Note: the PDK is modified. The flow below ran on IHP SG13G2 with a modified .lib file, in which the cells' delays, pin capacitances and power were randomly rescaled. The results are therefore not those of the original IHP SG13G2. The other PDK files (.lef, .gds, wire RC) are unchanged.

### config.mk
export PLATFORM = ihp-sg13g2
export DESIGN_NAME = issue_scoreboard
export DESIGN_NICKNAME = d
export VERILOG_FILES = /design/src/rtl/raisin64_sched_pkg.sv /design/src/rtl/sched_pending_table.sv /design/src/rtl/issue_scoreboard.sv
export SDC_FILE = /design/constraint.sdc
export NUM_CORES = 1
export LEC_CHECK = 0
export BUFFER_PORTS_ARGS = -buffer_cell sg13g2_buf_4
export CORE_MARGIN = 24
export CORE_UTILIZATION = 30
export CTS_BUF_LIST = sg13g2_buf_2
export DETAILED_ROUTE_END_ITERATION = 10
export LIB_FILES = /design/modified/sg13g2_stdcell_typ_1p20V_25C.lib
export PLACE_DENSITY = 0.52
export SLEW_MARGIN = 25
export SYNTH_ARGS = -nofsm -noshare
export SYNTH_HDL_FRONTEND = slang
export SYNTH_HIERARCHICAL = 1
export SYNTH_SLANG_ARGS = --single-unit
### constraint.sdc
create_clock -name clk -period 4.9 [get_ports clk]
set_input_delay 0.49 -clock clk [delete_from_list [all_inputs] [get_ports clk]]
set_output_delay 0.49 -clock clk [all_outputs]
set_load 0.1 [all_outputs]
### src/rtl/raisin64_sched_pkg.sv
// Shared definitions for the issue scheduler: unit encoding, register-file geometry
// and the pending-table vector type.
package raisin64_sched_pkg;

    localparam int unsigned NUM_UNITS = 8;
    localparam int unsigned UNIT_W    = 3;
    localparam int unsigned NREGS     = 64;
    localparam int unsigned RN_W      = 6;

    // Execution-unit indices as carried in the decode unit field
    localparam logic [UNIT_W-1:0] UNIT_ALU0 = 3'd0;
    localparam logic [UNIT_W-1:0] UNIT_ALU1 = 3'd1;
    localparam logic [UNIT_W-1:0] UNIT_LSU  = 3'd2;
    localparam logic [UNIT_W-1:0] UNIT_BRU  = 3'd3;
    localparam logic [UNIT_W-1:0] UNIT_MUL  = 3'd4;
    localparam logic [UNIT_W-1:0] UNIT_DIV  = 3'd5;
    localparam logic [UNIT_W-1:0] UNIT_FPU  = 3'd6;
    localparam logic [UNIT_W-1:0] UNIT_SYS  = 3'd7;

    localparam logic [RN_W-1:0] REG_ZERO = '0;

    typedef logic [NREGS-1:0] pend_vec_t;

    // One-hot register mask; r0 never produces a bit since it is constant zero
    function automatic pend_vec_t rn_onehot(input logic [RN_W-1:0] rn);
        pend_vec_t v;
        v = '0;
        if (rn != REG_ZERO) begin
            v[rn] = 1'b1;
        end
        return v;
    endfunction

endpackage

### src/rtl/sched_pending_table.sv
// Pending-write table: one bit per architectural register, set when an instruction
// that writes it issues and cleared by writeback. Four combinational lookup ports.
// Optional build macro SCHED_WB_BYPASS_EN: lookups see a register being cleared by
// a writeback this cycle as already not pending.
module sched_pending_table
    import raisin64_sched_pkg::*;
(
    input  logic              clk,
    input  logic              rst_n,
    input  logic [1:0]        clr_en,
    input  logic [2*RN_W-1:0] clr_rn,
    input  logic [1:0]        set_en,
    input  logic [2*RN_W-1:0] set_rn,
    input  logic [4*RN_W-1:0] lkp_rn,
    output logic [3:0]        lkp_pend
);

    pend_vec_t pend_q;
    pend_vec_t pend_d;
    pend_vec_t clr_mask;
    pend_vec_t set_mask;
    pend_vec_t pend_eff;

    // Build clear/set masks and next table; sets are applied after clears so set wins
    always_comb begin
        clr_mask = '0;
        set_mask = '0;
        for (int k = 0; k < 2; k++) begin
            if (clr_en[k]) begin
                clr_mask = clr_mask | rn_onehot(clr_rn[k*RN_W +: RN_W]);
            end
            if (set_en[k]) begin
                set_mask = set_mask | rn_onehot(set_rn[k*RN_W +: RN_W]);
            end
        end
        pend_d    = (pend_q & ~clr_mask) | set_mask;
        pend_d[0] = 1'b0;
    end

    // View of the table used by the hazard lookups
    always_comb begin
`ifdef SCHED_WB_BYPASS_EN
        pend_eff = pend_q & ~clr_mask;
`else
        pend_eff = pend_q;
`endif
        for (int i = 0; i < 4; i++) begin
            lkp_pend[i] = pend_eff[lkp_rn[i*RN_W +: RN_W]];
        end
    end

    // Table state; reset drops every outstanding write, so late writebacks find nothing
    always_ff @(posedge clk or negedge rst_n) begin
        if (!rst_n) begin
            pend_q <= '0;
        end else begin
            pend_q <= pend_d;
        end
    end

endmodule

### src/rtl/issue_scoreboard.sv
// Issue scoreboard between decode and the execution units. Detects RAW/WAW hazards
// against the pending table and busy target units, stalls decode, and issues a
// one-hot strobe when the instruction is safe. Counts stalled cycles (saturating).
// Optional build macro SCHED_WB_BYPASS_EN (see sched_pending_table).
module issue_scoreboard
    import raisin64_sched_pkg::*;
#(
    parameter int unsigned CNT_W = 32
) (
    input  logic                 clk,
    input  logic                 rst_n,
    input  logic                 dec_valid,
    input  logic [UNIT_W-1:0]    dec_unit,
    input  logic [RN_W-1:0]      dec_r1_rn,
    input  logic [RN_W-1:0]      dec_r2_rn,
    input  logic [RN_W-1:0]      dec_rd_rn,
    input  logic [RN_W-1:0]      dec_rd2_rn,
    input  logic                 dec_wr_rd,
    input  logic                 dec_wr_rd2,
    input  logic [NUM_UNITS-1:0] unit_busy,
    input  logic [1:0]           wb_valid,
    input  logic [2*RN_W-1:0]    wb_rn,
    output logic                 stall,
    output logic [NUM_UNITS-1:0] issue,
    output logic [CNT_W-1:0]     stall_cycles
);

    logic [3:0]       lkp_pend;
    logic             raw;
    logic             waw;
    logic             busy;
    logic             issue_any;
    logic [1:0]       set_en;
    logic [CNT_W-1:0] stall_cnt_q;

    sched_pending_table u_pend (
        .clk      (clk),
        .rst_n    (rst_n),
        .clr_en   (wb_valid),
        .clr_rn   (wb_rn),
        .set_en   (set_en),
        .set_rn   ({dec_rd2_rn, dec_rd_rn}),
        .lkp_rn   ({dec_rd2_rn, dec_rd_rn, dec_r2_rn, dec_r1_rn}),
        .lkp_pend (lkp_pend)
    );

    // Same-cycle hazard decision and issue decode
    always_comb begin
        raw = ((dec_r1_rn != REG_ZERO) && lkp_pend[0]) ||
              ((dec_r2_rn != REG_ZERO) && lkp_pend[1]);
        waw = (dec_wr_rd  && (dec_rd_rn  != REG_ZERO) && lkp_pend[2]) ||
              (dec_wr_rd2 && (dec_rd2_rn != REG_ZERO) && lkp_pend[3]);
        busy      = unit_busy[dec_unit];
        stall     = dec_valid && (raw || waw || busy);
        issue_any = dec_valid && !stall;
        issue     = issue_any ? (NUM_UNITS'(1) << dec_unit) : '0;
        set_en    = {issue_any && dec_wr_rd2, issue_any && dec_wr_rd};
    end

    // Saturating count of cycles in which decode is held
    always_ff @(posedge clk or negedge rst_n) begin
        if (!rst_n) begin
            stall_cnt_q <= '0;
        end else if (stall && (stall_cnt_q != {CNT_W{1'b1}})) begin
            stall_cnt_q <= stall_cnt_q + CNT_W'(1);
        end
    end

    assign stall_cycles = stall_cnt_q;

endmodule

### ihp-sg13g2_excerpts/config.mk
# Excerpt of ihp-sg13g2/config.mk
# The design's config.mk overrides what is set with ?=.
export DONT_USE_CELLS += \
sg13g2_lgcp_1 \
sg13g2_sighold \
sg13g2_slgcp_1 \
sg13g2_dfrbp_2
export IO_PLACER_V ?= Metal2
export IO_PLACER_H ?= Metal3
export MIN_ROUTING_LAYER    ?= Metal2
export MAX_ROUTING_LAYER    ?= Metal5
### ihp-sg13g2_excerpts/tech.lef
# Excerpt of ihp-sg13g2/lef/sg13g2_tech.lef
LAYER Metal1
  TYPE ROUTING ;
  DIRECTION HORIZONTAL ;
  PITCH 0.42 ;
  WIDTH 0.16 ;
END Metal1
LAYER Metal2
  TYPE ROUTING ;
  DIRECTION VERTICAL ;
  PITCH 0.48 ;
  WIDTH 0.20 ;
END Metal2
LAYER Metal3
  TYPE ROUTING ;
  DIRECTION HORIZONTAL ;
  PITCH 0.42 ;
  WIDTH 0.20 ;
END Metal3
LAYER Metal4
  TYPE ROUTING ;
  DIRECTION VERTICAL ;
  PITCH 0.48 ;
  WIDTH 0.20 ;
END Metal4
LAYER Metal5
  TYPE ROUTING ;
  DIRECTION HORIZONTAL ;
  PITCH 0.42 ;
  WIDTH 0.20 ;
END Metal5
# Excerpt of ihp-sg13g2/lef/sg13g2_stdcell.lef
SITE CoreSite
  CLASS CORE ;
  SIZE 0.48 BY 3.78 ;
END CoreSite
### ihp-sg13g2_excerpts/setRC.tcl
# Excerpt of ihp-sg13g2/setRC.tcl
# kohm/um and pF/um, for estimates until the routed wires are extracted.
set_layer_rc -layer Metal2 -resistance 2.53519E-03 -capacitance 1.69121E-04
set_layer_rc -layer Metal3 -resistance 1.54329E-03 -capacitance 1.82832E-04
set_layer_rc -layer Metal4 -resistance 6.31424E-04 -capacitance 1.66454E-04
set_layer_rc -layer Metal5 -resistance 6.84051E-04 -capacitance 8.57431E-05
set_wire_rc -signal -resistance 2.07259E-03 -capacitance 1.73072E-04
set_wire_rc -clock -resistance 2.48603E-03 -capacitance 1.44812E-04
### ihp-sg13g2_excerpts/modified/cells.lib
/* modified .lib: these are not the original PDK's values */
/* An excerpt, not the whole library; the values are the modified ones that the flow read. It holds,
   for a selection of cell families, the type with the most total area after synthesis (run 1). Some
   cells of the worst setup path after synthesis (run 1) are included. Delay tables are given for
   some arcs of that path, cut to the rows and columns near its slews and loads. Of an arc's
   conditions, only those that set its delay on the path are kept. The other tables are samples, cut
   to their first index points. Other cells, attributes and tables are omitted. */
/* /design/modified/sg13g2_stdcell_typ_1p20V_25C.lib (modified) */
library (sg13g2_stdcell_typ_1p20V_25C) {
  delay_model : table_lookup;
  capacitive_load_unit (1,pf);
  leakage_power_unit : "1pW";
  time_unit : "1ns";
  voltage_unit : "1V";
  nom_voltage : 1.2;
  power_lut_template (POWER_7x7ds1) {
    variable_1 : input_transition_time;
    variable_2 : total_output_net_capacitance;
  }
  lu_table_template (TIMING_DELAY_7x7ds1) {
    variable_1 : input_net_transition;
    variable_2 : total_output_net_capacitance;
  }
  power_lut_template (passive_POWER_7x1ds1) {
    variable_1 : input_transition_time;
  }
  cell (sg13g2_a221oi_1) {
    area : 14.5152;
    pin (Y) {
      direction : "output";
      function : "!((A1*A2)+(B1*B2)+C1)";
      timing () {
        related_pin : "A2";
        timing_sense : negative_unate;
        timing_type : combinational;
        when : "(A1 * B1 * !B2 * !C1)";
        cell_rise (TIMING_DELAY_7x7ds1) {
          index_1 ("0.0186, 0.0966");
          index_2 ("0.001, 0.0234");
          values ( \
            "0.125738, 0.337376", \
            "0.157821, 0.370791" \
          );
        }
      }
    }
    pin (A1) {
      direction : "input";
      capacitance : 0.00376752;
      rise_capacitance : 0.00373539;
      fall_capacitance : 0.00379965;
    }
    pin (A2) {
      direction : "input";
      capacitance : 0.00381314;
      rise_capacitance : 0.00387447;
      fall_capacitance : 0.00375182;
    }
    pin (B1) {
      direction : "input";
      capacitance : 0.00371415;
      rise_capacitance : 0.00370359;
      fall_capacitance : 0.00372472;
    }
    pin (B2) {
      direction : "input";
      capacitance : 0.00383615;
      rise_capacitance : 0.00391827;
      fall_capacitance : 0.00375404;
    }
    pin (C1) {
      direction : "input";
      capacitance : 0.00362699;
      rise_capacitance : 0.00372538;
      fall_capacitance : 0.00352861;
    }
  }
  cell (sg13g2_a22oi_1) {
    area : 10.8486;
    cell_leakage_power : 165.249;
    pin (Y) {
      direction : "output";
      function : "!((A1*A2)+(B1*B2))";
      internal_power () {
        related_pin : "B2";
        rise_power (POWER_7x7ds1) {
          index_1 ("0.0186, 0.0966");
          index_2 ("0.001, 0.0234");
          values ( \
            "0.00239442, 0.00262052", \
            "0.0021494, 0.0024113" \
          );
        }
      }
    }
    pin (A1) {
      direction : "input";
      capacitance : 0.00394158;
      rise_capacitance : 0.00391232;
      fall_capacitance : 0.00397085;
    }
    pin (A2) {
      direction : "input";
      capacitance : 0.00393153;
      rise_capacitance : 0.00399677;
      fall_capacitance : 0.0038663;
    }
    pin (B1) {
      direction : "input";
      capacitance : 0.00385809;
      rise_capacitance : 0.00403231;
      fall_capacitance : 0.00368389;
    }
    pin (B2) {
      direction : "input";
      capacitance : 0.00382955;
      rise_capacitance : 0.00391006;
      fall_capacitance : 0.00374904;
    }
  }
  cell (sg13g2_and2_1) {
    area : 9.072;
    cell_leakage_power : 181.645;
    pin (X) {
      direction : "output";
      function : "(A*B)";
      timing () {
        related_pin : "A";
        timing_sense : positive_unate;
        timing_type : combinational;
        cell_rise (TIMING_DELAY_7x7ds1) {
          index_1 ("0.0186, 0.0966, 0.174");
          index_2 ("0.001, 0.0234");
          values ( \
            "0.0662975, 0.135082", \
            "0.0984872, 0.168245", \
            "0.119611, 0.190195" \
          );
        }
      }
    }
    pin (A) {
      direction : "input";
      capacitance : 0.00315277;
      rise_capacitance : 0.00315502;
      fall_capacitance : 0.00315052;
    }
    pin (B) {
      direction : "input";
      capacitance : 0.00314479;
      rise_capacitance : 0.00321098;
      fall_capacitance : 0.0030786;
    }
  }
  cell (sg13g2_buf_1) {
    area : 7.2576;
    cell_leakage_power : 190.848;
    pin (X) {
      direction : "output";
      function : "A";
    }
    pin (A) {
      direction : "input";
      capacitance : 0.00205968;
      rise_capacitance : 0.00208638;
      fall_capacitance : 0.00203299;
    }
  }
  cell (sg13g2_buf_8) {
    area : 23.5872;
    pin (X) {
      direction : "output";
      function : "A";
      timing () {
        related_pin : "A";
        timing_sense : positive_unate;
        timing_type : combinational;
        cell_rise (TIMING_DELAY_7x7ds1) {
          index_1 ("0.0186, 0.0966, 0.174");
          index_2 ("0.001, 0.1872");
          values ( \
            "0.0625748, 0.144156", \
            "0.10492, 0.187818", \
            "0.132469, 0.217567" \
          );
        }
      }
    }
    pin (A) {
      direction : "input";
      capacitance : 0.00779486;
      rise_capacitance : 0.00792505;
      fall_capacitance : 0.00766468;
    }
  }
  cell (sg13g2_dfrbpq_1) {
    area : 48.9888;
    cell_leakage_power : 520.726;
    pin (Q) {
      direction : "output";
      function : "IQ";
      timing () {
        related_pin : "CLK";
        timing_sense : non_unate;
        timing_type : rising_edge;
        cell_rise (TIMING_DELAY_7x7ds1) {
          index_1 ("0.0186, 0.0966");
          index_2 ("0.001, 0.0234, 0.039");
          values ( \
            "0.106292, 0.150658, 0.180113", \
            "0.13184, 0.176597, 0.206131" \
          );
        }
      }
    }
    pin (CLK) {
      direction : "input";
      capacitance : 0.00362828;
      rise_capacitance : 0.00388985;
      fall_capacitance : 0.00332312;
      internal_power () {
        rise_power (passive_POWER_7x1ds1) {
          index_1 ("0.0186, 0.0966");
          values ( \
            "0.0100526, 0.00970106" \
          );
        }
      }
    }
    pin (D) {
      direction : "input";
      capacitance : 0.0018597;
      rise_capacitance : 0.00184648;
      fall_capacitance : 0.00187293;
    }
    pin (RESET_B) {
      direction : "input";
      capacitance : 0.00666352;
      rise_capacitance : 0.00667653;
      fall_capacitance : 0.00665268;
    }
    ff (IQ,IQN) {
      clear : "RESET_B'";
      clocked_on : "CLK";
      next_state : "D";
    }
  }
  cell (sg13g2_inv_1) {
    area : 5.4432;
    cell_leakage_power : 107.735;
    pin (Y) {
      direction : "output";
      function : "!(A)";
      timing () {
        related_pin : "A";
        timing_sense : negative_unate;
        timing_type : combinational;
        cell_rise (TIMING_DELAY_7x7ds1) {
          index_1 ("0.0186, 0.0966, 0.174");
          index_2 ("0.001, 0.0234");
          values ( \
            "0.0166574, 0.0687665", \
            "0.0322651, 0.103177", \
            "0.040062, 0.130434" \
          );
        }
      }
    }
    pin (A) {
      direction : "input";
      capacitance : 0.00355564;
      rise_capacitance : 0.00361981;
      fall_capacitance : 0.00349148;
    }
  }
  cell (sg13g2_mux4_1) {
    area : 38.1024;
    cell_leakage_power : 683.513;
    pin (X) {
      direction : "output";
      function : "(A0*(!S0*!S1))+(A1*(S0*!S1))+(A2*(!S0*S1))+(A3*(S0*S1))";
      timing () {
        related_pin : "S0";
        timing_sense : negative_unate;
        timing_type : combinational;
        when : "(A2 * !A3 * S1)";
        cell_fall (TIMING_DELAY_7x7ds1) {
          index_1 ("0.0186, 0.0966, 0.174");
          index_2 ("0.001, 0.0234");
          values ( \
            "0.14223, 0.201319", \
            "0.171132, 0.230119", \
            "0.18957, 0.248492" \
          );
        }
      }
      internal_power () {
        related_pin : "S1";
        rise_power (POWER_7x7ds1) {
          index_1 ("0.0186, 0.0966, 0.174");
          index_2 ("0.001, 0.0234");
          values ( \
            "0.00818012, 0.00850924", \
            "0.00850286, 0.0089015", \
            "0.008802, 0.00910351" \
          );
        }
      }
    }
    pin (A0) {
      direction : "input";
      capacitance : 0.00322758;
      rise_capacitance : 0.00327802;
      fall_capacitance : 0.00317715;
    }
    pin (A1) {
      direction : "input";
      capacitance : 0.0032013;
      rise_capacitance : 0.00324864;
      fall_capacitance : 0.00315397;
    }
    pin (A2) {
      direction : "input";
      capacitance : 0.00322602;
      rise_capacitance : 0.00327445;
      fall_capacitance : 0.00317759;
    }
    pin (A3) {
      direction : "input";
      capacitance : 0.00329766;
      rise_capacitance : 0.00334473;
      fall_capacitance : 0.00325058;
    }
    pin (S0) {
      direction : "input";
      capacitance : 0.00956858;
      rise_capacitance : 0.0114036;
      fall_capacitance : 0.0077336;
    }
    pin (S1) {
      direction : "input";
      capacitance : 0.00582094;
      rise_capacitance : 0.00588503;
      fall_capacitance : 0.00575685;
    }
  }
  cell (sg13g2_nand2_1) {
    area : 7.2576;
    cell_leakage_power : 80.4331;
    pin (Y) {
      direction : "output";
      function : "!(A*B)";
      timing () {
        related_pin : "B";
        timing_sense : negative_unate;
        timing_type : combinational;
        cell_rise (TIMING_DELAY_7x7ds1) {
          index_1 ("0.0186, 0.0966");
          index_2 ("0.001, 0.0234");
          values ( \
            "0.0299214, 0.101968", \
            "0.0590274, 0.150824" \
          );
        }
      }
    }
    pin (A) {
      direction : "input";
      capacitance : 0.00328996;
      rise_capacitance : 0.00333751;
      fall_capacitance : 0.00324241;
    }
    pin (B) {
      direction : "input";
      capacitance : 0.00339506;
      rise_capacitance : 0.00352947;
      fall_capacitance : 0.00326063;
    }
  }
  cell (sg13g2_nor2_1) {
    area : 7.2576;
    cell_leakage_power : 110.288;
    pin (Y) {
      direction : "output";
      function : "!(A+B)";
    }
    pin (A) {
      direction : "input";
      capacitance : 0.00386166;
      rise_capacitance : 0.00382547;
      fall_capacitance : 0.00389786;
    }
    pin (B) {
      direction : "input";
      capacitance : 0.00370721;
      rise_capacitance : 0.00380082;
      fall_capacitance : 0.00361358;
    }
  }
  cell (sg13g2_nor3_1) {
    area : 9.072;
    pin (Y) {
      direction : "output";
      function : "!(A+B+C)";
      timing () {
        related_pin : "C";
        timing_sense : negative_unate;
        timing_type : combinational;
        cell_rise (TIMING_DELAY_7x7ds1) {
          index_1 ("0.0186, 0.0966");
          index_2 ("0.0648, 0.108");
          values ( \
            "0.500642, 0.806272", \
            "0.525406, 0.83221" \
          );
        }
      }
    }
    pin (A) {
      direction : "input";
      capacitance : 0.00382394;
      rise_capacitance : 0.00377207;
      fall_capacitance : 0.00387581;
    }
    pin (B) {
      direction : "input";
      capacitance : 0.00383827;
      rise_capacitance : 0.00382607;
      fall_capacitance : 0.00385049;
    }
    pin (C) {
      direction : "input";
      capacitance : 0.00368143;
      rise_capacitance : 0.00377975;
      fall_capacitance : 0.0035831;
    }
  }
  cell (sg13g2_o21ai_1) {
    area : 9.072;
    cell_leakage_power : 145.636;
    pin (Y) {
      direction : "output";
      function : "!((A1+A2)*B1)";
      timing () {
        related_pin : "A1";
        timing_sense : negative_unate;
        timing_type : combinational;
        cell_rise (TIMING_DELAY_7x7ds1) {
          index_1 ("0.0186, 0.0966");
          index_2 ("0.001, 0.0234, 0.039");
          values ( \
            "0.0387681, 0.129704, 0.191971", \
            "0.055302, 0.148499, 0.21093" \
          );
        }
      }
    }
    pin (A1) {
      direction : "input";
      capacitance : 0.00438302;
      rise_capacitance : 0.00450343;
      fall_capacitance : 0.0042626;
    }
    pin (A2) {
      direction : "input";
      capacitance : 0.00434278;
      rise_capacitance : 0.0045858;
      fall_capacitance : 0.00409976;
    }
    pin (B1) {
      direction : "input";
      capacitance : 0.00417252;
      rise_capacitance : 0.00428951;
      fall_capacitance : 0.00405553;
    }
  }
  cell (sg13g2_or3_1) {
    area : 12.7008;
    cell_leakage_power : 121.923;
    pin (X) {
      direction : "output";
      function : "(A+B+C)";
      timing () {
        related_pin : "B";
        timing_sense : positive_unate;
        timing_type : combinational;
        cell_fall (TIMING_DELAY_7x7ds1) {
          index_1 ("0.0186, 0.0966, 0.174");
          index_2 ("0.001, 0.0234");
          values ( \
            "0.135793, 0.21528", \
            "0.165648, 0.245419", \
            "0.187799, 0.269246" \
          );
        }
      }
    }
    pin (A) {
      direction : "input";
      capacitance : 0.00249046;
      rise_capacitance : 0.00250062;
      fall_capacitance : 0.00248031;
    }
    pin (B) {
      direction : "input";
      capacitance : 0.00242652;
      rise_capacitance : 0.0024618;
      fall_capacitance : 0.00239124;
    }
    pin (C) {
      direction : "input";
      capacitance : 0.00230696;
      rise_capacitance : 0.00239941;
      fall_capacitance : 0.00221451;
    }
  }
  cell (sg13g2_xnor2_1) {
    area : 14.5152;
    cell_leakage_power : 333.052;
    pin (Y) {
      direction : "output";
      function : "!(A^B)";
      timing () {
        related_pin : "A";
        timing_sense : non_unate;
        timing_type : combinational;
        cell_rise (TIMING_DELAY_7x7ds1) {
          index_1 ("0.0186, 0.0966");
          index_2 ("0.001, 0.0234");
          values ( \
            "0.0429729, 0.147268", \
            "0.0647309, 0.172681" \
          );
        }
      }
    }
    pin (A) {
      direction : "input";
      capacitance : 0.00607153;
      rise_capacitance : 0.00610738;
      fall_capacitance : 0.00603569;
    }
    pin (B) {
      direction : "input";
      capacitance : 0.00549537;
      rise_capacitance : 0.00551838;
      fall_capacitance : 0.00547237;
    }
  }
}
The following results are with the modified .lib, not the original.
# The excerpt's cells in the synthesized netlist (run 1)
[synth_cells_by_type]
columns = ["cell_type", "n", "area_um2"]
rows = [
  ["dfrbpq_1", 95, 4653.9],
  ["mux4_1", 70, 2667.2],
  ["a22oi_1", 85, 922.1],
  ["o21ai_1", 97, 880.0],
  ["nor2_1", 69, 500.8],
  ["buf_1", 61, 442.7],
  ["nand2_1", 56, 406.4],
  ["xnor2_1", 27, 391.9],
  ["buf_8", 13, 306.6],
  ["and2_1", 17, 154.2],
  ["inv_1", 17, 92.5],
  ["a221oi_1", 5, 72.6],
  ["nor3_1", 7, 63.5],
  ["or3_1", 1, 12.7],
  ["other types (22)", 250, 2988.3],
  ["total", 870, 14555.5],
]

# Cell delays on the worst setup path before layout (run 1)
# Ideal clock, no wire load.
[synth_path_start]
path_type = "input -> output"
port_arrival_ns = 0.4900
[synth_path_arcs]
columns = ["cell_type", "pins", "edges", "in_slew_ns", "output_load_pF", "cell_delay_ns"]
rows = [
  ["buf_8", "A -> X", "rise -> rise", 0.0000, 0.0535, 0.0754],
  ["buf_8", "A -> X", "rise -> rise", 0.0437, 0.0508, 0.0982],
  ["mux4_1", "S0 -> X", "rise -> fall", 0.0442, 0.0033, 0.1578],
  ["mux2_1", "A1 -> X", "fall -> fall", 0.0288, 0.0038, 0.0806],
  ["a221oi_1", "A2 -> Y", "fall -> rise", 0.0274, 0.0039, 0.1569],
  ["a22oi_1", "B2 -> Y", "rise -> fall", 0.1256, 0.0033, 0.0818],
  ["nand2_1", "B -> Y", "fall -> rise", 0.0703, 0.0037, 0.0597],
  ["a21oi_1", "B1 -> Y", "rise -> fall", 0.0440, 0.0073, 0.0490],
  ["nor4_2", "B -> Y", "fall -> rise", 0.0740, 0.0180, 0.1834],
  ["nand2_1", "B -> Y", "rise -> fall", 0.1720, 0.0060, 0.1140],
  ["or3_1", "B -> X", "fall -> fall", 0.0722, 0.0147, 0.2051],
  ["nor3_1", "C -> Y", "fall -> rise", 0.0734, 0.1000, 0.7678],
]
[synth_capture]
arrival_time_ns = 2.5195
required_ns = 4.4100
setup_slack_ns = 1.8905

The following results are with the modified .lib, not the original.
==> flow_summary.json, run 1 <==
{
  "post-route-period-util_pct": 67.7,
  "grt_pass1_wl_microns": 55800,
  "path_class": "in -> out",
  "slew_violations": 0,
  "routed_wl_microns": 38700,
  "reg2reg_from": "u_pend/pend_eff[42]",
  "netlist_instances": 870,
  "die_w_microns": 268,
  "r2r_slack_ps": 2480,
  "setup_viol": 0,
  "clk_latency_ps": 430,
  "area_growth_pct": 2.72,
  "post_cts_resized": 0,
  "endpoint": "issue[0]",
  "power_frac_seq_pct": 60.6,
  "place_congestion": 0.518,
  "wl_metal2_microns": 18400,
  "nWellTaps": 0,
  "crit_required_ps": 4410,
  "comb_power_share_pct": 25.4,
  "die_area_sq_um": 72000,
  "start_util_pct": 30.7,
  "ios": 95,
  "die_height_microns": 268,
  "cts_root_buffer": "buf_2",
  "avgSynthCellArea_sq_um": 16.7,
  "arrival_ps": 2830,
  "start_kind": "primary input",
  "nFillCells": 3145,
  "synthMuxAreaShare_pct": 20.1,
  "clk_pin_slew_ps": 90,
  "postRouteAntennaNets": 0,
  "diodes": 0,
  "hold_class": "reg -> reg",
  "end_kind": "output port",
  "ys.warnings.count": 4,
  "fmax_ghz": 0.301,
  "pwr_density_cell_nw_per_um2": 126,
  "syn_area_sq_um": 14600,
  "synth_top_cell_by_area": "dfrbpq_1",
  "synth_comb_area_leader": "simple AND/OR/NAND/NOR gates",
  "nNetsFinal": 960,
  "synth_compound_area_share_pct": 13.9,
  "yosys.area_share.simple_pct": 20.3,
  "synth_top_area_share_pct": 32.0,
  "viasPerCell": 7.67,
  "wire_per_inst_microns": 42.8,
  "antenna_found_initial": 0,
  "gr-usage-all-layers_pct": 6.94,
  "fin_worst_skew_ps": 21.5,
  "grt_max_degree": 17,
  "p_int_mw": 1.32,
  "htree_levels": 4,
  "vias": 6941,
  "status": "complete, but fails checks",
  "tns_ps": 0,
  "layout-drive-gt1-share_pct": 17.5,
  "seqCellArea_sq_um": 4650,
  "portBuffers": 94,
  "max-vdd-ir-drop_uv": 1320,
  "numCtsBuffers": 17,
  "ys_ff_latch": 95,
  "hpwlAfterDp_microns": 31500,
  "synth_cell_types": 36,
  "synthXorXnorAreaFrac_pct": 2.79,
  "pre_cts_ws_ps": 1560,
  "fin_crit_ps": 3320,
  "synthTopCellsByArea": "dfrbpq_1, mux4_1, a22oi_1, o21ai_1, nor2_1",
  "cts.sinks": 95,
  "final_cell_mix": "o21ai_1, dfrbpq_1, buf_4, a22oi_1, mux4_1",
  "violations": "max-fanout violations",
  "wl_metal4_microns": 1320,
  "initialDrtViolationCount": 451,
  "post-cts-setup-buffer-count": 0,
  "pwr-share-clk_pct": 14.0,
  "placed_cell_area_sq_um": 14800,
  "slew_headroom_pct": 61.8,
  "final_common_cell": "o21ai_1",
  "cts_buffer_depth": 2,
  "ctsHoldBuffers": 0,
  "setup.worst_path.start": "dec_rd_rn[1]",
  "drc_errors": 0,
  "max_cap_viol_count": 0,
  "first_global_vias": 6956,
  "hold_viol_final": 0,
  "worstMarginPinSlew_ps": 958,
  "multi_input_area_sq_um": 8320,
  "swShare_pct": 29.7,
  "placementRows": 57,
  "wl_metal3_microns": 18800,
  "synth_fp_nets": 924,
  "cp_max_fo": 7,
  "grt_overflow": 0,
  "rsz0062_at_grt": "no",
  "p_sw_mw": 0.560,
  "postLayoutCellArea_sq_um": 15000,
  "setup_slack_ps": 1580,
  "leakagePower_nw": 2740,
  "fanout_violations": 1,
  "worstReg2RegEnd": "stall_cycles[3]",
  "core_area_sq_um": 47400,
  "synth_seq_area_share_pct": 32.0,
  "firstDrtPassIters": 5,
  "tritoncts": "built",
  "rr_worst_depth": 13
}
how the worst min path moves through the flow:
stage / start / end / slack [ps] / cells after the start
floorplan: u_pend/pend_eff[3] / u_pend/pend_eff[3] / 230 / 2
global placement: stall_cycles[20] / stall_cycles[20] / 200 / 1
detailed placement: stall_cycles[20] / stall_cycles[20] / 200 / 1
CTS: stall_cycles[25] / stall_cycles[25] / 220 / 1
global route: rst_n / u_pend/pend_eff[35] / 190 / 1
finish: stall_cycles[25] / stall_cycles[25] / 210 / 1
state kept, by name (all words and copies together) (netlist names):
name,count
u_pend/pend_eff,63
stall_cycles,32
per-layer routing:
| layer | global-route usage, % | share of wire, % | up-vias |
|---|---|---|---|
| Metal3 | 12.1 | 48 | 211 |
| Metal2 | 15.7 | 48 | 3340 |
| Metal5 | 0.133 | 0.62 | - |
| Metal4 | 0.232 | 3.4 | 17 |
| Metal1 | - | - | 3373 |
cells in the mapped netlist:
cell type and instances:
a21o_1 2, a21oi_1 14, a221oi_1 5, a22oi_1 85
and2_1 17, and3_1 9, and4_1 5, and4_2 2
buf_1 61, buf_16 5, buf_2 33, buf_4 15
buf_8 13, dfrbpq_1 95, inv_1 17, mux2_1 13
mux2_2 1, mux4_1 70, nand2_1 56, nand2_2 10
nand2b_1 26, nand3_1 26, nand3b_1 2, nand4_1 18
nor2_1 69, nor2_2 13, nor2b_1 29, nor2b_2 2
nor3_1 7, nor3_2 16, nor4_1 6, nor4_2 2
o21ai_1 97, or3_1 1, xnor2_1 27, xor2_1 1
power groups by stage:
stage | Combinational (mW) | Clock (mW) | Sequential [mW]
after floorplan | 0.347 | 0 | 1.18
after global placement | 0.478 | 0 | 1.17
after detailed placement | 0.479 | 0 | 1.17
after CTS | 0.480 | 0.268 | 1.14
after global routing | 0.507 | 0.293 | 1.15
final | 0.479 | 0.265 | 1.14
final cells by class:
type	instances	share of cell area [%]
clock buffer	17	1.03
clock inverter	1	0.0364
inverter	17	0.619
multi-input combinational	631	55.6
sequential	95	31.1
timing repair buffer	144	11.6
cells by family (layout without fill, tap and decap cells):
kind of cell    count (synthesis)  count (layout)
compound gates                203             203
xor+xnor                       28              28
buf+inv                       144             179
flops                          95              95
mux                            84              84
simple gates                  316             316
worst max-delay path: stages:
cell	delay [ps]
buf_4	110
buf_1	230
buf_1	310
mux4_1	220
nand2_1	50
nand3_1	110
a221oi_1	170
a22oi_1	90
nand2_1	70
a21oi_1	70
nor4_2	240
nand2_1	140
or3_1	230
nor3_1	90
buf_4	210
metrics by stage:
stage               util, %  hold WS (ps)  cells  power (mW)
finish                 31.6           214    905        1.89
global route           31.6           187    905        1.95
CTS                    31.6           216    905        1.89
detailed placement     31.2           199    887        1.65
global placement       31.2           199    887        1.64
floorplan                 -           234    870        1.52
Power figures use the tool's default switching activity.
==> inputs of run 2 (changes only) <==
- PLACE_DENSITY: 0.52 -> 0.54
- clock period: 4.9 -> 2.7 ns (I/O delays scaled with it)
The following results are with the modified .lib, not the original.
==> run 2 against run 1 <==
Compared with the run above: the run still ends with max-fanout violations unresolved; die area unchanged; via count is 1.1% higher; global-route usage increased by 0.072 points; cell count up 1.5%; critical path depth shrank 2; sequential share of layout area decreased by 0.38 points; utilization increased by 0.39 points; final area up 1.2%; first-iteration DRC count is 16% higher; worst hold slack got worse by 150 ps; largest power group unchanged; highest routed layer unchanged.
==> flow_summary.json, run 2 (same netlist as run 1, synthesis figures left out) <==
{
  "antenna_found_initial": 0,
  "slew_headroom_pct": 69.4,
  "crit_family": "buffers and inverters",
  "gr-usage-all-layers_pct": 7.02,
  "tritoncts": "built",
  "top_layer": "Metal5",
  "ctsHoldBuffers": 0,
  "firstDrtPassIters": 5,
  "fanout_violations": 1,
  "path_class": "reg -> out",
  "setup_viol": 0,
  "final_common_cell": "o21ai_1",
  "pwr_density_cell_nw_per_um2": 227,
  "p_int_mw": 2.41,
  "path_buf_inv": 3,
  "die_w_microns": 268,
  "slowest_stage": "buf_4",
  "portBuffers": 94,
  "hold_viol_final": 0,
  "post-route-period-util_pct": 91.1,
  "clk_latency_ps": 420,
  "vias": 7019,
  "tns_ps": 0,
  "clk_pin_slew_ps": 90,
  "hpwlAfterDp_microns": 31500,
  "end_kind": "output port",
  "crit_required_ps": 2430,
  "path_cells": "mux4_1 > and2_1 > a21oi_1 > mux4_1 > a22oi_1 > nand2_1 > a21oi_1 > nor4_2 > buf_1 > nand3_1 > buf_4 > nor3_1 > buf_4",
  "status": "complete, but fails checks",
  "ios": 95,
  "grt_max_degree": 17,
  "post_cts_resized": 0,
  "comb_power_share_pct": 25.4,
  "power_frac_seq_pct": 60.5,
  "initialDrtViolationCount": 524,
  "pwr-share-clk_pct": 14.1,
  "worstMarginPinSlew_ps": 767,
  "max-vdd-ir-drop_uv": 3580,
  "cp_max_fo": 5,
  "die_area_sq_um": 72000,
  "utilization_pct": 32.0,
  "wire_per_inst_microns": 42.6,
  "arrival_ps": 2190,
  "slowest_delay_ps": 210,
  "postRouteAntennaNets": 0,
  "grt_overflow": 0,
  "wl_metal4_microns": 1740,
  "die_height_microns": 268,
  "violations": "max-fanout violations",
  "start_kind": "register",
  "rsz0062_at_grt": "no",
  "p_sw_mw": 1.02,
  "swShare_pct": 29.7,
  "core_area_sq_um": 47400,
  "nWellTaps": 0,
  "numCtsBuffers": 17,
  "max_cap_viol_count": 0,
  "leakagePower_nw": 2730,
  "viasPerCell": 7.64,
  "drc_errors": 0,
  "routed_wl_microns": 39100,
  "fin_worst_skew_ps": 11.5,
  "fmax_ghz": 0.406,
  "wl_metal2_microns": 18500,
  "cts_buffer_depth": 2,
  "area_growth_pct": 3.99,
  "diodes": 0,
  "cts_root_buffer": "buf_2",
  "nNetsFinal": 974,
  "final_cell_mix": "o21ai_1, buf_4, dfrbpq_1, a22oi_1, mux4_1",
  "placementRows": 57,
  "slew_violations": 0,
  "wl_metal3_microns": 18800,
  "htree_levels": 4,
  "grt_pass1_wl_microns": 56400,
  "layout-drive-gt1-share_pct": 18.5,
  "start_util_pct": 30.7,
  "largest_reg_flops": 63,
  "first_global_vias": 6981,
  "hold_class": "in -> async",
  "fin_crit_ps": 2460,
  "nFillCells": 3127,
  "place_congestion": 0.547,
  "cts.sinks": 95
}
## run 2: changes by cell type in the layout (fill, tap and decap cells not counted)
cell    previous run  this run
buf_2             18        26
buf_16             0         1
buf_8              0         1
buf_1             49        51
buf_4             94        96
## run 2: timing repair
action	4_1_cts	5_1_grt
hold endpoints to repair	0	0
endpoints found under the setup margin	0	3
setup buffers	0	1
## run 2: worst reg2reg max path, stage delays in order (launching register included)
cell,delay (ps)
dfrbpq_1,200
mux4_1,150
and2_1,70
a21oi_1,140
mux4_1,170
a22oi_1,80
nand2_1,70
a21oi_1,70
nor4_2,140
nand2_1,110
nor2b_1,100
and2_1,150
nand2_2,140
nor3_2,350
a22oi_1,170
nand2_1,70
## run 2: final cells by class
class | instances | area, sq um | area share [%]
inverter | 17 | 92.5 | 0.611
timing repair buffer | 158 | 1910 | 12.6
sequential | 95 | 4650 | 30.7
clock inverter | 1 | 5.44 | 0.0360
multi-input combinational | 631 | 8320 | 54.9
clock buffer | 17 | 154 | 1.02
## run 2: metrics by stage
stage          instances  power (mW)  cell area (sq um)  setup slack [ps]  hold WS, ps
5_1_grt              919        3.56              15100              51.9         12.6
3_5_place_dp         900        2.99              15000              76.5          199
2_1_floorplan        870        2.76              14600               131          234
6_report             919        3.43              15100               239         61.2
4_1_cts              918        3.44              15100               136         56.8
3_3_place_gp         900        2.99              15000              90.4          198
## run 2: power by group through the flow
stage | clock (mW) | sequential, mW | combinational [mW]
after floorplan | 0 | 2.13 | 0.630
after global placement | 0 | 2.13 | 0.869
after detailed placement | 0 | 2.12 | 0.870
after CTS | 0.489 | 2.07 | 0.871
after global routing | 0.541 | 2.09 | 0.922
final | 0.483 | 2.08 | 0.873
## run 2: final timing paths
path / to / cells past startpoint / from / slack (ps)
setup reg to reg: u_pend/pend_eff[33] / 15 / u_pend/pend_eff[58] / 450
min in group clk: stall_cycles[29] / 3 / dec_valid / 110
hold reg to reg: stall_cycles[10] / 1 / stall_cycles[10] / 210
hold / removal: u_pend/pend_eff[52] / 1 / rst_n / 60
setup / recovery: issue[4] / 13 / u_pend/pend_eff[58] / 240
max in group asynchronous: u_pend/pend_eff[17] / 3 / rst_n / 1880
## run 2: routing by layer
layer   track usage, %  vias to the layer above
Metal1               -                     3395
Metal2            16.2                     3345
Metal3            12.1                      267
Metal4           0.143                       12
Metal5          0.0619                        -
==> inputs of run 3 (changes only) <==
- CORE_UTILIZATION: 30 -> 45
- PLACE_DENSITY: 0.54 -> 0.72
- REMOVE_ABC_BUFFERS: default -> 1
- SLEW_MARGIN: 25 -> 10
The following results are with the modified .lib, not the original.
==> run 3 against run 2 <==
Compared with the run above: the run still ends with max-fanout violations unresolved; utilization up 16 points; largest cell class unchanged; largest power group unchanged; maximum frequency up 0.77%; first-iteration DRC count up 14%; count of clock-buffer cells in the layout unchanged; sequential cell count unchanged.
==> flow_summary.json, run 3 (same netlist as run 1, synthesis figures left out) <==
{
  "ctsHoldBuffers": 0,
  "routed_wl_microns": 35600,
  "seqCellArea_sq_um": 4650,
  "end_kind": "output port",
  "viasPerCell": 7.81,
  "path_class": "reg -> out",
  "pwr_density_cell_nw_per_um2": 225,
  "die_area_sq_um": 51900,
  "fin_worst_skew_ps": 16.7,
  "metal3_usage_pct": 15.0,
  "placementRows": 46,
  "vias": 7166,
  "violations": "max-fanout violations",
  "slowest_delay_ps": 220,
  "power_frac_seq_pct": 60.9,
  "worstMarginPinSlew_ps": 697,
  "crit_family": "simple AND/OR/NAND/NOR gates",
  "max-vdd-ir-drop_uv": 14700,
  "drc_errors": 0,
  "ios": 95,
  "status": "complete, but fails checks",
  "leakagePower_nw": 1430,
  "final_cell_mix": "buf_4, o21ai_1, dfrbpq_1, a22oi_1, mux4_1",
  "layout-drive-gt1-share_pct": 18.3,
  "diodes": 0,
  "swShare_pct": 29.0,
  "p_int_mw": 2.41,
  "fanout_violations": 1,
  "hold_viol_final": 0,
  "post-cts-setup-buffer-count": 0,
  "cp_max_fo": 5,
  "setup_slack_ps": 258,
  "cts_root_buffer": "buf_2",
  "pre_cts_ws_ps": 160,
  "comb_power_share_pct": 25.5,
  "die_height_microns": 228,
  "post_cts_resized": 0,
  "rsz0062_at_grt": "no",
  "hold_class": "in -> async",
  "grt_overflow": 0,
  "gr-usage-metal4_pct": 0.381,
  "fmax_ghz": 0.410,
  "nFillCells": 1804,
  "initialDrtViolationCount": 598,
  "clk_pin_slew_ps": 100,
  "die_w_microns": 228,
  "postRouteAntennaNets": 0,
  "multi_input_area_sq_um": 8320,
  "path_buf_inv": 3,
  "start_kind": "register",
  "wire_per_inst_microns": 38.8,
  "arrival_ps": 2170,
  "post-route-period-util_pct": 90.4,
  "place_congestion": 0.556,
  "first_global_vias": 7014,
  "slew_headroom_pct": 72.2,
  "antenna_found_initial": 0,
  "portBuffers": 94,
  "max_cap_viol_count": 0,
  "clk_latency_ps": 410,
  "core_area_sq_um": 31200,
  "use_metal2_pct": 21.1,
  "start_util_pct": 46.6,
  "cp_common_cell": "nor3_1",
  "setup_viol": 0,
  "grt_pass1_wl_microns": 52800,
  "nNetsFinal": 972,
  "path_cells": "mux2_1 > a221oi_1 > nor3_1 > a21o_1 > mux4_1 > inv_1 > a21oi_1 > nor4_2 > buf_1 > nand3_1 > nor3_1 > buf_4",
  "hpwlAfterDp_microns": 28100,
  "busiest_layer": "Metal2",
  "firstDrtPassIters": 5,
  "tritoncts": "built",
  "p_sw_mw": 0.987,
  "pwr-share-clk_pct": 13.6,
  "grt_max_degree": 17,
  "cts_buffer_depth": 2,
  "htree_levels": 4,
  "tns_ps": 0,
  "nWellTaps": 0,
  "crit_required_ps": 2430,
  "slew_violations": 0,
  "numCtsBuffers": 17,
  "cts.sinks": 95,
  "largest_reg_flops": 63,
  "fin_crit_ps": 2440,
  "gr-usage-all-layers_pct": 9.00,
  "area_growth_pct": 3.75,
  "slowest_stage": "nand3_1"
}
==> run 3: cell count changes in the layout (fill, tap and decap cells not counted), sizes merged <==
cell,delta
buf,-2
==> run 3: area by class of cell <==
cell class,instances,share of cell area [%]
clock buffer,17,1.02
inverter,17,0.613
timing repair buffer,156,12.4
sequential,95,30.8
clock inverter,1,0.0360
multi-input combinational,631,55.1
==> run 3: routing by layer <==
metal,routed length (microns),up-vias
Metal1,-,3393
Metal3,16700,378
Metal2,16300,3367
Metal4,2250,28
Metal5,307,-
==> run 3: final timing paths <==
kind	slack [ps]	to	from	cells past startpoint
max in group asynchronous	1820	u_pend/pend_eff[43]	rst_n	4
min in group clk	120	stall_cycles[29]	dec_valid	3
max reg2reg	480	u_pend/pend_eff[32]	u_pend/pend_eff[5]	15
min	60	u_pend/pend_eff[35]	rst_n	1
min reg2reg	220	stall_cycles[25]	stall_cycles[25]	1
max	260	issue[4]	u_pend/pend_eff[5]	12
==> run 3: power groups by stage <==
stage | Clock [mW] | Sequential (mW) | Combinational, mW
6_report | 0.462 | 2.07 | 0.868
5_1_grt | 0.513 | 2.08 | 0.917
4_1_cts | 0.465 | 2.07 | 0.865
3_5_place_dp | 0 | 2.11 | 0.862
3_3_place_gp | 0 | 2.11 | 0.856
2_1_floorplan | 0 | 2.18 | 0.424
==> run 3: through the flow <==
step           util, %  instance area (sq um)  std cells  power [mW]  hold slack (ps)
5_1_grt           48.4                  15100        917        3.51             2.09
3_3_place_gp      47.9                  14900        899        2.96              196
6_report          48.4                  15100        917        3.40             63.3
3_5_place_dp      47.9                  14900        899        2.98              202
4_1_cts           48.4                  15100        917        3.39             51.0
2_1_floorplan        -                  13100        743        2.61              202
==> run 3: worst reg2reg max path, stage delays in order (launching register included) <==
cell      delay (ps)
dfrbpq_1         180
mux2_1           100
a221oi_1         160
nor3_1            60
a21o_1           170
mux4_1           150
inv_1             30
a21oi_1           60
nor4_2           140
nand2_1          110
nor2b_1           80
and2_1           140
nand2b_1         260
nor3_2           300
a22oi_1          150
nand2_1           70
